`config.mk`:
```
export PLATFORM = asap7
export DESIGN_NAME = mul_iter_unit
export DESIGN_NICKNAME = d
export VERILOG_FILES = /design/src/rtl/mul_iter_pkg.sv /design/src/rtl/mul_iter_datapath.sv /design/src/rtl/mul_iter_unit.sv
export SDC_FILE = /design/constraint.sdc
export NUM_CORES = 1
export LEC_CHECK = 0
export BUFFER_PORTS_ARGS = -buffer_cell BUFx2_ASAP7_75t_R
export CORE_MARGIN = 1
export CORE_UTILIZATION = 39
export CORNER = TC
export CTS_CLUSTER_SIZE = 28
export DETAILED_ROUTE_END_ITERATION = 7
export PLACE_DENSITY = 0.61
export SLEW_MARGIN = 20
export SYNTH_ARGS = -nofsm -noshare
export SYNTH_HDL_FRONTEND = slang
export SYNTH_SLANG_ARGS = --single-unit
```
`constraint.sdc`:
```
# times in ps, capacitances in fF
create_clock -name CLK -period 430 [get_ports CLK]
set_input_delay 0 -clock CLK [delete_from_list [all_inputs] [get_ports CLK]]
set_output_delay 0 -clock CLK [all_outputs]
set_load 10 [all_outputs]
```
`src/rtl/mul_iter_pkg.sv`:
```
// -----------------------------------------------------------------------------
// mul_iter_pkg
// Shared definitions for the iterative multiply / multiply-accumulate unit:
// controller state encoding and the default processor-level constants.
// -----------------------------------------------------------------------------
package mul_iter_pkg;

  // Default operand/result width and iteration counter width (2^ITER_W > WIDTH).
  localparam int WIDTH  = 32;
  localparam int ITER_W = 6;

  // Register-file addressing; writes aimed at the PC register are suppressed.
  localparam int REG_AW = 4;
  localparam int PC_IDX = 15;

  // Controller states: idle, shift-add iterations, one-cycle writeback.
  typedef enum logic [1:0] {
    IDLE = 2'd0,
    RUN  = 2'd1,
    WB   = 2'd2
  } state_e;

endpackage : mul_iter_pkg

```
`src/rtl/mul_iter_datapath.sv`:
```
// -----------------------------------------------------------------------------
// mul_iter_datapath
// Shift-add multiplier datapath. Holds the multiplicand, multiplier, partial
// product and iteration counter. A load captures fresh operands; each step
// conditionally adds the multiplicand, shifts both operands and counts.
//
// Ports:
//   clk_i        clock, rising edge
//   reset_i      synchronous active-high reset, clears all state
//   load_i       capture rm_i/rs_i and seed the product (rn_i or zero)
//   step_i       perform one shift-add iteration
//   acc_i        seed the product with rn_i on load (MLA)
//   rm_i         multiplicand
//   rs_i         multiplier
//   rn_i         accumulate addend
//   prod_sum_o   product value after the current step (valid while stepping)
//   last_o       current step is the final iteration
// -----------------------------------------------------------------------------
module mul_iter_datapath #(
  parameter int WIDTH  = mul_iter_pkg::WIDTH,
  parameter int ITER_W = mul_iter_pkg::ITER_W
) (
  input  logic             clk_i,
  input  logic             reset_i,
  input  logic             load_i,
  input  logic             step_i,
  input  logic             acc_i,
  input  logic [WIDTH-1:0] rm_i,
  input  logic [WIDTH-1:0] rs_i,
  input  logic [WIDTH-1:0] rn_i,
  output logic [WIDTH-1:0] prod_sum_o,
  output logic             last_o
);

  logic [WIDTH-1:0]  mcand_q, mcand_d;
  logic [WIDTH-1:0]  mplr_q,  mplr_d;
  logic [WIDTH-1:0]  prod_q,  prod_d;
  logic [ITER_W-1:0] iter_q,  iter_d;
  logic [WIDTH-1:0]  prod_sum;

  // Add the shifted multiplicand when the current multiplier LSB is set.
  // The sum is truncated to WIDTH bits: only the low half of the product
  // is kept, which is identical for signed and unsigned operands.
  assign prod_sum   = prod_q + (mplr_q[0] ? mcand_q : '0);
  assign prod_sum_o = prod_sum;
  assign last_o     = (iter_q == ITER_W'(WIDTH - 1));

  // NOTE: every next-state signal is given a default before the case logic,
  // so no path leaves a variable unassigned and no latch is inferred.
  always_comb begin
    mcand_d = mcand_q;
    mplr_d  = mplr_q;
    prod_d  = prod_q;
    iter_d  = iter_q;
    if (load_i) begin
      mcand_d = rm_i;
      mplr_d  = rs_i;
      prod_d  = acc_i ? rn_i : '0;
      iter_d  = '0;
    end else if (step_i) begin
      mcand_d = mcand_q << 1;
      mplr_d  = mplr_q >> 1;
      prod_d  = prod_sum;
      iter_d  = iter_q + ITER_W'(1);
    end
  end

  // NOTE: registers are updated with non-blocking assignments so every
  // flop samples the pre-edge values of the others.
  always_ff @(posedge clk_i) begin
    if (reset_i) begin
      mcand_q <= '0;
      mplr_q  <= '0;
      prod_q  <= '0;
      iter_q  <= '0;
    end else begin
      mcand_q <= mcand_d;
      mplr_q  <= mplr_d;
      prod_q  <= prod_d;
      iter_q  <= iter_d;
    end
  end

endmodule : mul_iter_datapath

```
`src/rtl/mul_iter_unit.sv`:
```
// -----------------------------------------------------------------------------
// mul_iter_unit
// Iterative MUL / MLA unit. Operands are taken from the register-file read
// ports in execute; the result is returned as a register-file write request.
// One operation takes WIDTH cycles of RUN followed by one WB cycle. Stall
// freezes fetch/decode from the accepting cycle through the end of RUN.
//
// Ports:
//   CLK         clock, rising edge
//   Reset       synchronous active-high reset
//   Start       request an operation (only honoured in IDLE)
//   Accumulate  1 = MLA (Rm*Rs+Rn), 0 = MUL (Rm*Rs)
//   Rd          destination register
//   Rm, Rs, Rn  multiplicand, multiplier, addend
//   Busy        unit is not idle
//   Stall       Start while idle, or iterating
//   Done        one-cycle pulse in WB
//   MulWE       register-file write enable (suppressed for the PC)
//   MulA3       destination register of the last result
//   MulWD       last result (held until the next WB)
// -----------------------------------------------------------------------------
module mul_iter_unit #(
  parameter int WIDTH  = mul_iter_pkg::WIDTH,
  parameter int ITER_W = mul_iter_pkg::ITER_W,
  parameter int REG_AW = mul_iter_pkg::REG_AW,
  parameter int PC_IDX = mul_iter_pkg::PC_IDX
) (
  input  logic              CLK,
  input  logic              Reset,
  input  logic              Start,
  input  logic              Accumulate,
  input  logic [REG_AW-1:0] Rd,
  input  logic [WIDTH-1:0]  Rm,
  input  logic [WIDTH-1:0]  Rs,
  input  logic [WIDTH-1:0]  Rn,
  output logic              Busy,
  output logic              Stall,
  output logic              Done,
  output logic              MulWE,
  output logic [REG_AW-1:0] MulA3,
  output logic [WIDTH-1:0]  MulWD
);

  import mul_iter_pkg::*;

  state_e            state_q, state_d;
  logic [REG_AW-1:0] rd_q;
  logic [REG_AW-1:0] a3_q;
  logic [WIDTH-1:0]  wd_q;

  logic             dp_load;
  logic             dp_step;
  logic             wb_capture;
  logic             dp_last;
  logic [WIDTH-1:0] dp_prod_sum;

  mul_iter_datapath #(
    .WIDTH  (WIDTH),
    .ITER_W (ITER_W)
  ) u_datapath (
    .clk_i      (CLK),
    .reset_i    (Reset),
    .load_i     (dp_load),
    .step_i     (dp_step),
    .acc_i      (Accumulate),
    .rm_i       (Rm),
    .rs_i       (Rs),
    .rn_i       (Rn),
    .prod_sum_o (dp_prod_sum),
    .last_o     (dp_last)
  );

  // Next-state and control decode.
  always_comb begin
    state_d    = state_q;
    dp_load    = 1'b0;
    dp_step    = 1'b0;
    wb_capture = 1'b0;
    unique case (state_q)
      IDLE: begin
        if (Start) begin
          dp_load = 1'b1;
          state_d = RUN;
        end
      end
      RUN: begin
        dp_step = 1'b1;
        if (dp_last) begin
          // The final iteration's sum is the result; capture it into the
          // output register on the same edge that enters WB.
          wb_capture = 1'b1;
          state_d    = WB;
        end
      end
      WB:      state_d = IDLE;
      default: state_d = IDLE;
    endcase
  end

  // Handshake outputs.
  always_comb begin
    Busy  = (state_q != IDLE);
    Stall = (Start && (state_q == IDLE)) || (state_q == RUN);
    // A reset arriving during WB abandons the writeback, so the pulse is
    // masked rather than letting the register file capture on that edge.
    Done  = (state_q == WB) && !Reset;
    MulWE = Done && (rd_q != REG_AW'(PC_IDX));
  end

  assign MulA3 = a3_q;
  assign MulWD = wd_q;

  always_ff @(posedge CLK) begin
    if (Reset) begin
      state_q <= IDLE;
      rd_q    <= '0;
      a3_q    <= '0;
      wd_q    <= '0;
    end else begin
      state_q <= state_d;
      if (dp_load) begin
        rd_q <= Rd;
      end
      if (wb_capture) begin
        a3_q <= rd_q;
        wd_q <= dp_prod_sum;
      end
    end
  end

endmodule : mul_iter_unit
```
==> results of run 1 <==
[sequential cells by signal, indices dropped and copies added (netlist names)]
signal and count:
MulWD 32, u_datapath.mcand_q 32, u_datapath.mplr_q 32, u_datapath.prod_q 32
u_datapath.iter_q 6, MulA3 4, rd_q 4, state_q 2
[metrics by stage]
stage / utilization (%) / hold WS (ps) / TNS [ps]
finish: 51.0 / 4.09 / 0
global route: 51.0 / 0.787 / -8.69
floorplan: - / 10.3 / -11.0
global placement: 43.0 / 33.1 / 0
CTS: 50.5 / 0.0183 / 0
detailed placement: 43.0 / 32.9 / 0
[logic make-up after synthesis]
family	Yosys count	share of synthesized area, %
adder cells (fa/ha/maj)	9	0.881
flip-flops	144	29.5
buffers and inverters	239	9.58
AO/OA/AOI/OAI	406	31.7
AND/OR/NAND/NOR	318	20.2
XOR/XNOR	71	8.08
[layer usage]
layer	part of all wire [%]	routed length (microns)	track usage, %	up-vias
M6	0	0	0	0
M7	0	0	0	-
M5	2.7	104	2.45	0
M3	47	1800	20.0	764
M2	42	1570	24.5	6838
M1	-	-	-	5000
M4	8.2	310	1.95	114
[cell usage in the layout (no fill, tap or decap), types with 12 or more instances in the layout]
cell type | synthesis | final
XNOR2x2 | 33 | 33
AO221x1 | 22 | 22
AND4x1 | 12 | 12
NOR2x1 | 52 | 49
OA211x2 | 64 | 64
NAND2x1 | 35 | 35
OAI21x1 | 17 | 17
XOR2x2 | 30 | 30
AND2x2 | 117 | 117
BUFx3 | 3 | 56
AOI21x1 | 21 | 21
DFFHQNx1 | 144 | 142
AO21x1 | 141 | 139
BUFx2 | 81 | 435
OA21x2 | 26 | 26
AO32x1 | 87 | 87
AND3x1 | 29 | 28
OR3x1 | 30 | 29
BUFx10 | 0 | 16
OR2x2 | 28 | 28
INVx1 | 150 | 147
[what timing repair did]
| item | in CTS | in global routing |
|---|---|---|
| hold endpoints to repair | 108 | 4 |
| hold buffers | 288 | 4 |
| setup endpoints to repair | 0 | 13 |
| setup buffers | 0 | 10 |
| resized for setup | 0 | 11 |
[Yosys cell counts (all sizes together)]
master	instances
XNOR2	41
AOI21	21
MAJ	8
XOR2	30
OAI21	17
AO31	4
AO22	7
OR4	3
OAI22	6
AOI211	3
AO221	23
AND5	1
AO32	87
OA21	26
NOR3	2
NAND2	35
AND4	12
AND3	29
AND2	117
OA211	64
AO21	142
OR2	28
NAND3	5
OR3	30
DFFHQN	144
BUF	89
FA	1
NOR2	56
AOI221	2
AO211	4
INV	150
[worst max-delay path, delay by kind of cell, from the launching register on]
kind                      cells  cell delay, ps
DFF                           1              74
xor gates and xnor gates      2              65
buffers and inverters         1              35
and+or+nand+nor               1              17
AOI/OAI and AO/OA             6             222
[path summary, 6_finish.rpt]
check | start | end | slack, ps | cells past startpoint
setup / recovery | u_datapath.mplr_q[0]$_SDFFE_PP0P_ | u_datapath.prod_q[31]$_SDFFE_PP0P_ | 7 | 10
hold / removal | Rn[16] | u_datapath.prod_q[16]$_SDFFE_PP0P_ | 4 | 6
setup reg to reg | u_datapath.mplr_q[0]$_SDFFE_PP0P_ | u_datapath.prod_q[31]$_SDFFE_PP0P_ | 7 | 10
hold reg to reg | MulWD[16]$_SDFFE_PP0P_ | MulWD[16]$_SDFFE_PP0P_ | 66 | 2
[report_power, final]
part	total (mW)	switching (mW)	internal, mW
registers	0.453	0.0283	0.425
clock network	0.399	0.192	0.208
logic	0.276	0.120	0.156
total	1.13	0.340	0.789
[final cells by class]
| cell class | instances | share of cell area [%] |
|---|---|---|
| repair buffers | 499 | 20.6 |
| flip-flops and latches | 144 | 22.9 |
| inverters | 150 | 3.60 |
| well taps | 140 | 2.22 |
| clock buffers | 19 | 2.11 |
| clock inverters | 13 | 1.22 |
| multi-input cells | 804 | 47.3 |
==> results.toml, run 1 <==
[outcome]
outcome = "finished clean"

[floorplan]
core-area_sq_um = 360
die_w_microns = 21.1
ios = 144
rows = 70
start_util_pct = 39.5
die_h_microns = 21.1
design.die.area_sq_um = 445

[routing]
wl_per_cell_microns = 2.14
vias = 12716
postRouteAntennaNets = 0
routed_wl_microns = 3790
via_per_inst = 7.19
drc = 0
first_pass_iters = 4
drtIter0Drc = 259

[sta]
worst_pin_slew_ps = 173
fin_crit_sh_pct = 98.4
fmax_mhz = 2360
hold_viol = 0
rsz0062_at_grt = "yes"
slew_viol_final = 0
skew_ps = 6.74
relSlewSlack_pct = 46.0
layout_min_cycle_time_ps = 423
setup_ws_ps = 6.76
setup_viol = 0

[synth]
synthesis.nets = 1292
synth_top_cell_by_area = "DFFHQNx1"
ys_warn_count = 1
yosys.area.top_type_share_pct = 29.5
netlist-cell-type-count = 39
syn_inst = 1187
synth_seq_cells = 144
synth_area_leaders = "DFFHQNx1 (30%), AO21x1 (8.7%), AND2x2 (7.2%), AO32x1 (7.1%), OA211x2 (5.2%)"
synth_area_per_cell_sq_um = 0.120
ys_seq_area_share_pct = 29.5
synth_area_sq_um = 142

[clocking]
cts.path.max_buffers = 2
cts_tree = "done"
path_clk_slew_ps = 17
root_buffer = "BUFx4"
cts_sinks = 144
numCtsBuffers = 17
clock_latency_ps = 88
h-tree-depth = 4

[worst_setup_path]
crit_path_top_delay_cell = "DFFHQNx2"
path_cells = "BUFx3 > NOR2x1 > XNOR2x2 > AO32x1 > AO22x1 > OA211x2 > AO221x1 > AO221x2 > XNOR2x1 > OA211x2"
crit_path_max_incr_delay_ps = 74
crit_top_cell = "OA211x2"
cp.arrival_ps = 502
cp.required_ps = 509
critPathMaxFanout = 6
start_kind = "flop"
critPathKind = "reg -> reg"
end_kind = "flop"

[global_routing]
grt_pass1_wl_microns = 5880
grt_max_degree = 84
grt_pass1_vias = 11587
grt_overflow = 0
track_usage_pct = 10.1

[placement]
postPlaceCellArea_sq_um = 155
place_hpwl_microns = 2580
io_buffers = 143
preCtsSetupSlack_ps = 4.72
dp_cells = 1435
gp_congestion = 0.579

[final_layout]
finalNonFillerCells = 1769
ff_latch_area_sq_um = 42.0
multiInputGateArea_sq_um = 86.9
syn_to_final_growth_pct = 29.1
post_route_cells_drive_above_1_share_pct = 53.0
nets = 1721
n_antenna_cell = 0
design_area_sq_um = 184
fillers = 1936

[power_and_ir_drop]
powerDensity_nw_per_um2 = 6150
totalPowerFinal_mw = 1.13
ir_worst_vdd_mv = 2.96
power.leakage_nw = 177

[worst_hold_path]
hp-class = "in -> reg"

[flow_run]
max_cap_viol_count = 0
Note: power is estimated with default switching activity, not from simulation.
==> run 2, diff against run 1 <==
CORE_UTILIZATION = 40   (was 39)
PLACE_DENSITY = 0.63   (was 0.61)
==> run 2 against run 1 <==
Net effect: die area fell by 2.3%; worst setup slack got worse by 4.0 ps; total power rose by 1.7%; cell area fell by 0.40%; critical path depth rose by 1; sequential share of layout area rose by 0.091 points; largest cell class unchanged; register-to-register slack got worse by 4 ps; utilization rose by 1.3 points; via count rose by 0.53%; fmax fell by 0.95%; cell count fell by 0.34%; sequential power barely moved.
==> results.toml, run 2 (same netlist as run 1, synthesis figures left out) <==
[worst_setup_path]
cp.arrival_ps = 505
path_cells = "BUFx6f > BUFx3 > NOR2x1 > XNOR2x2 > AO32x1 > AO22x1 > OA211x2 > AO221x1 > AO221x2 > XNOR2x1 > OA211x2"
rr_endpoint = "u_datapath.prod_q[31]$_SDFFE_PP0P_"
crit_top_cell = "OA211x2"
crit-reg2reg-launch = "u_datapath.mplr_q[0]$_SDFFE_PP0P_"
critPathKind = "reg -> reg"
rr_worst_depth = 11
start_kind = "flop"
r2r_setup_slack_ps = 3
crit_path_top_delay_cell = "DFFHQNx2"
end_kind = "flop"
cp.required_ps = 508
critPathMaxFanout = 10
crit_path_max_incr_delay_ps = 70

[global_routing]
grt_max_degree = 84
grt_pass1_wl_microns = 5870
track_usage_pct = 10.4
grt_pass1_vias = 11792
grt_overflow = 0

[final_layout]
finish.utilization_pct = 52.2
finalNonFillerCells = 1763
fillers = 1820
post_route_cells_drive_above_1_share_pct = 52.7
n_antenna_cell = 0
final_common_cell = "BUFx2"
design_area_sq_um = 183
nets = 1717
syn_to_final_growth_pct = 28.6
mostFrequentLayoutCells = "BUFx2 (435), INVx1 (148), DFFHQNx1 (142)"

[outcome]
outcome = "finished clean"

[flow_run]
max_cap_viol_count = 0

[sta]
slew_viol_final = 0
layout_min_cycle_time_ps = 427
tns_ps = 0
setup_ws_ps = 2.72
skew_ps = 6.69
relSlewSlack_pct = 28.4
fin_crit_sh_pct = 99.4
rsz0062_at_grt = "yes"
fmax_mhz = 2340
worst_pin_slew_ps = 229
hold_viol = 0
setup_viol = 0

[clocking]
path_clk_slew_ps = 18
numCtsBuffers = 17
root_buffer = "BUFx4"
cts_sinks = 144
clock_latency_ps = 87
h-tree-depth = 4
cts_tree = "done"
cts.path.max_buffers = 2

[power_and_ir_drop]
power.leakage_nw = 176
ir_worst_vdd_mv = 2.48
powerDensity_nw_per_um2 = 6280

[floorplan]
die_w_microns = 20.9
core-area_sq_um = 350
ios = 144
design.die.area_sq_um = 435
die_h_microns = 20.9
rows = 69
start_util_pct = 40.6

[routing]
vias = 12783
wl_m3_microns = 1770
routed_wl_microns = 3750
drtIter0Drc = 230
wl_per_cell_microns = 2.13
drc = 0
via_per_inst = 7.25
postRouteAntennaNets = 0
first_pass_iters = 4
wl_m2_microns = 1490
route.m4.wl_microns = 391

[placement]
preCtsSetupSlack_ps = 6.43
postPlaceCellArea_sq_um = 155
dp_cells = 1431
place_hpwl_microns = 2600
gp_congestion = 0.575
io_buffers = 143

[worst_hold_path]
min-delay-start = "Rm[8]"
hp-class = "in -> reg"
hold_end = "u_datapath.mcand_q[8]$_SDFFE_PP0P_"
holdPathStages = 6
-- run 2: area by class of cell --
cell class	count	area (sq um)	share of cell area (%)
Multi-Input combinational cell	804	86.8	47.4
Sequential cell	144	42.0	23.0
Timing Repair Buffer	495	37.3	20.4
Inverter	150	6.60	3.61
Clock buffer	21	4.52	2.47
Tap cell	138	4.02	2.20
Clock inverter	11	1.71	0.933
-- run 2: through the flow --
step	power (mW)	hold WS (ps)
detailed placement	0.686	32.1
floorplan	0.649	10.3
global placement	0.685	32.1
finish	1.15	2.79
CTS	1.15	0.253
global route	1.18	0.0545
-- run 2: worst max-delay path by stage --
| stage | from | endpoint | slack, ps | depth (start not counted) |
|---|---|---|---|---|
| after floorplan | u_datapath.mplr_q[0]$_SDFFE_PP0P_ | u_datapath.prod_q[22]$_SDFFE_PP0P_ | -9 | 14 |
| after global placement | u_datapath.mplr_q[0]$_SDFFE_PP0P_ | u_datapath.prod_q[22]$_SDFFE_PP0P_ | 11 | 11 |
| after detailed placement | u_datapath.mplr_q[0]$_SDFFE_PP0P_ | u_datapath.prod_q[22]$_SDFFE_PP0P_ | 6 | 11 |
| after CTS | u_datapath.mplr_q[0]$_SDFFE_PP0P_ | u_datapath.prod_q[20]$_SDFFE_PP0P_ | 3 | 12 |
| after global routing | u_datapath.mplr_q[0]$_SDFFE_PP0P_ | u_datapath.prod_q[31]$_SDFFE_PP0P_ | -7 | 11 |
| final | u_datapath.mplr_q[0]$_SDFFE_PP0P_ | u_datapath.prod_q[31]$_SDFFE_PP0P_ | 3 | 11 |
-- run 2: worst max-delay path: cells and delay by family (launching register included) --
family | cells | cell delay (ps)
simple gates | 1 | 13
buf+inv | 2 | 51
compound gates | 6 | 220
xor+xnor | 2 | 61
flops | 1 | 70
-- run 2: layer usage --
layer  part of all wire, %  vias up  GRT usage [%]
M1                       -     4992              -
M2                      40     6825           24.9
M3                      47      857           20.7
M4                      10      109           2.66
M5                     2.7        0           2.43
M6                       0        0              0
M7                       0        -              0
-- run 2: what timing repair did --
item,in CTS,in global routing
setup buffers,0,7
hold buffers,291,2
endpoints found under the setup margin,0,11
gates resized for setup,0,8
endpoints found under the hold margin,120,2
-- run 2: where the power goes --
group          switching, mW  internal [mW]  leakage (nW)
sequential            0.0286          0.426          32.2
clock                  0.185          0.236          8.14
combinational          0.119          0.154           135
==> run 3, diff against run 2 <==
CORE_UTILIZATION = 54   (was 40)
PLACE_DENSITY = 0.8   (was 0.63)
==> run 3 against run 2 <==
Net effect: the run now ends with negative setup slack unresolved; fmax shrank 1.5%; highest routed layer is now M6; wire length is 0.48% lower; die area down 24%; largest power group unchanged; cell area is 1.3% lower.
==> results.toml, run 3 (same netlist as run 1, synthesis figures left out) <==
[outcome]
outcome = "finished with violations"
violations = "negative setup slack"

[clocking]
cts_tree = "done"
root_buffer = "BUFx4"
h-tree-depth = 4
cts_sinks = 144
clock_latency_ps = 88
path_clk_slew_ps = 18
cts.path.max_buffers = 2
numCtsBuffers = 17

[power_and_ir_drop]
powerDensity_nw_per_um2 = 6380
ir_worst_vdd_mv = 3.79
power.leakage_nw = 173

[worst_setup_path]
rr_endpoint = "u_datapath.prod_q[31]$_SDFFE_PP0P_"
crit-reg2reg-launch = "u_datapath.mplr_q[0]$_SDFFE_PP0P_"
r2r_setup_slack_ps = -4
end_kind = "flop"
rr_worst_depth = 10
cp.arrival_ps = 514
start_kind = "flop"
cp.required_ps = 510
critPathKind = "reg -> reg"
critPathMaxFanout = 13

[worst_hold_path]
hp-class = "in -> reg"
holdPathStages = 6
hold_end = "u_datapath.mcand_q[9]$_SDFFE_PP0P_"
min-delay-start = "Rm[9]"

[placement]
preCtsSetupSlack_ps = 4.29
dp_cells = 1394
gp_congestion = 0.644
io_buffers = 143
place_hpwl_microns = 2380

[global_routing]
grt_overflow = 0
track_usage_pct = 13.5
grt_pass1_wl_microns = 5840
grt_pass1_vias = 11917
grt_max_degree = 126

[sta]
worst_pin_slew_ps = 174
setup_viol = 2
rsz0062_at_grt = "yes"
setup_ws_ps = -3.77
hold_viol = 0
fmax_mhz = 2310
layout_min_cycle_time_ps = 434
relSlewSlack_pct = 45.6
slew_viol_final = 0
fin_crit_sh_pct = 101
skew_ps = 8.04

[routing]
drtIter0Drc = 340
via_per_inst = 7.56
vias = 12923
drc = 0
routed_wl_microns = 3740
first_pass_iters = 5
postRouteAntennaNets = 0
wl_per_cell_microns = 2.18

[floorplan]
ios = 144
design.die.area_sq_um = 332
die_h_microns = 18.2
core-area_sq_um = 258
die_w_microns = 18.2
start_util_pct = 55.1
rows = 59

[final_layout]
finish.utilization_pct = 70.0
post_route_cells_drive_above_1_share_pct = 51.8
n_antenna_cell = 0
syn_to_final_growth_pct = 26.9
mostFrequentLayoutCells = "BUFx2 (420), INVx1 (148), DFFHQNx1 (142)"
final_common_cell = "BUFx2"
nets = 1684
finalNonFillerCells = 1710

[flow_run]
max_cap_viol_count = 0
[run 3: worst max-delay path: stages, from the launching register on]
cell	delay (ps)
DFFHQNx2	81
BUFx12f	31
NOR2x2	15
XNOR2x2	42
AO32x1	34
AO22x1	27
OA211x2	40
AO221x1	43
AO221x2	47
XNOR2x1	23
OA211x2	32
[run 3: what timing repair did]
item / 4_1_cts / 5_1_grt
pin swaps: 0 / 4
setup buffers: 2 / 4
hold buffers: 273 / 4
endpoints found under the hold margin: 108 / 4
gates cloned: 0 / 1
endpoints found under the setup margin: 2 / 16
resized for setup: 3 / 8
[run 3: power by group]
part / internal (mW) / total [mW] / switching, mW
sequential: 0.425 / 0.454 / 0.0287
clock: 0.231 / 0.425 / 0.194
combinational: 0.150 / 0.273 / 0.123
total: 0.807 / 1.15 / 0.345
[run 3: cell type report]
class                      count  area (sq um)
clock buffer                  22          4.45
timing repair buffer         462          35.1
fill                        1222          77.5
sequential                   144          42.0
multi-input combinational    804          86.9
tap                          118          3.44
inverter                     150          6.59
clock inverter                10          2.07
[run 3: how the worst max path moves through the flow]
stage | cells past startpoint | slack, ps | from | endpoint
after CTS | 10 | 0.6 | u_datapath.mplr_q[0]$_SDFFE_PP0P_ | u_datapath.prod_q[31]$_SDFFE_PP0P_
after global placement | 10 | 10 | u_datapath.mplr_q[0]$_SDFFE_PP0P_ | u_datapath.prod_q[23]$_SDFFE_PP0P_
after floorplan | 14 | -9 | u_datapath.mplr_q[0]$_SDFFE_PP0P_ | u_datapath.prod_q[22]$_SDFFE_PP0P_
final | 10 | -4 | u_datapath.mplr_q[0]$_SDFFE_PP0P_ | u_datapath.prod_q[31]$_SDFFE_PP0P_
after detailed placement | 10 | 4 | u_datapath.mplr_q[0]$_SDFFE_PP0P_ | u_datapath.prod_q[23]$_SDFFE_PP0P_
after global routing | 10 | -6 | u_datapath.mplr_q[0]$_SDFFE_PP0P_ | u_datapath.prod_q[22]$_SDFFE_PP0P_
[run 3: per-layer routing]
metal  up-vias  track usage, %  wire length [microns]
M1        4927               -                      -
M2        6776            31.1                   1290
M3        1091            28.1                   1840
M4         125            3.49                    495
M5           4            2.99                    109
M6           0               0                      1
M7           -               0                      0
[run 3: stage by stage]
step                      power (mW)  setup TNS [ps]  area (sq um)  hold slack (ps)
after detailed placement       0.683               0           153             32.0
after CTS                       1.14               0           179            0.222
final                           1.15           -6.53           181             1.70
after global routing            1.17           -22.6           181            0.121
after floorplan                0.649           -11.0           143             10.3
after global placement         0.681               0           153             32.3
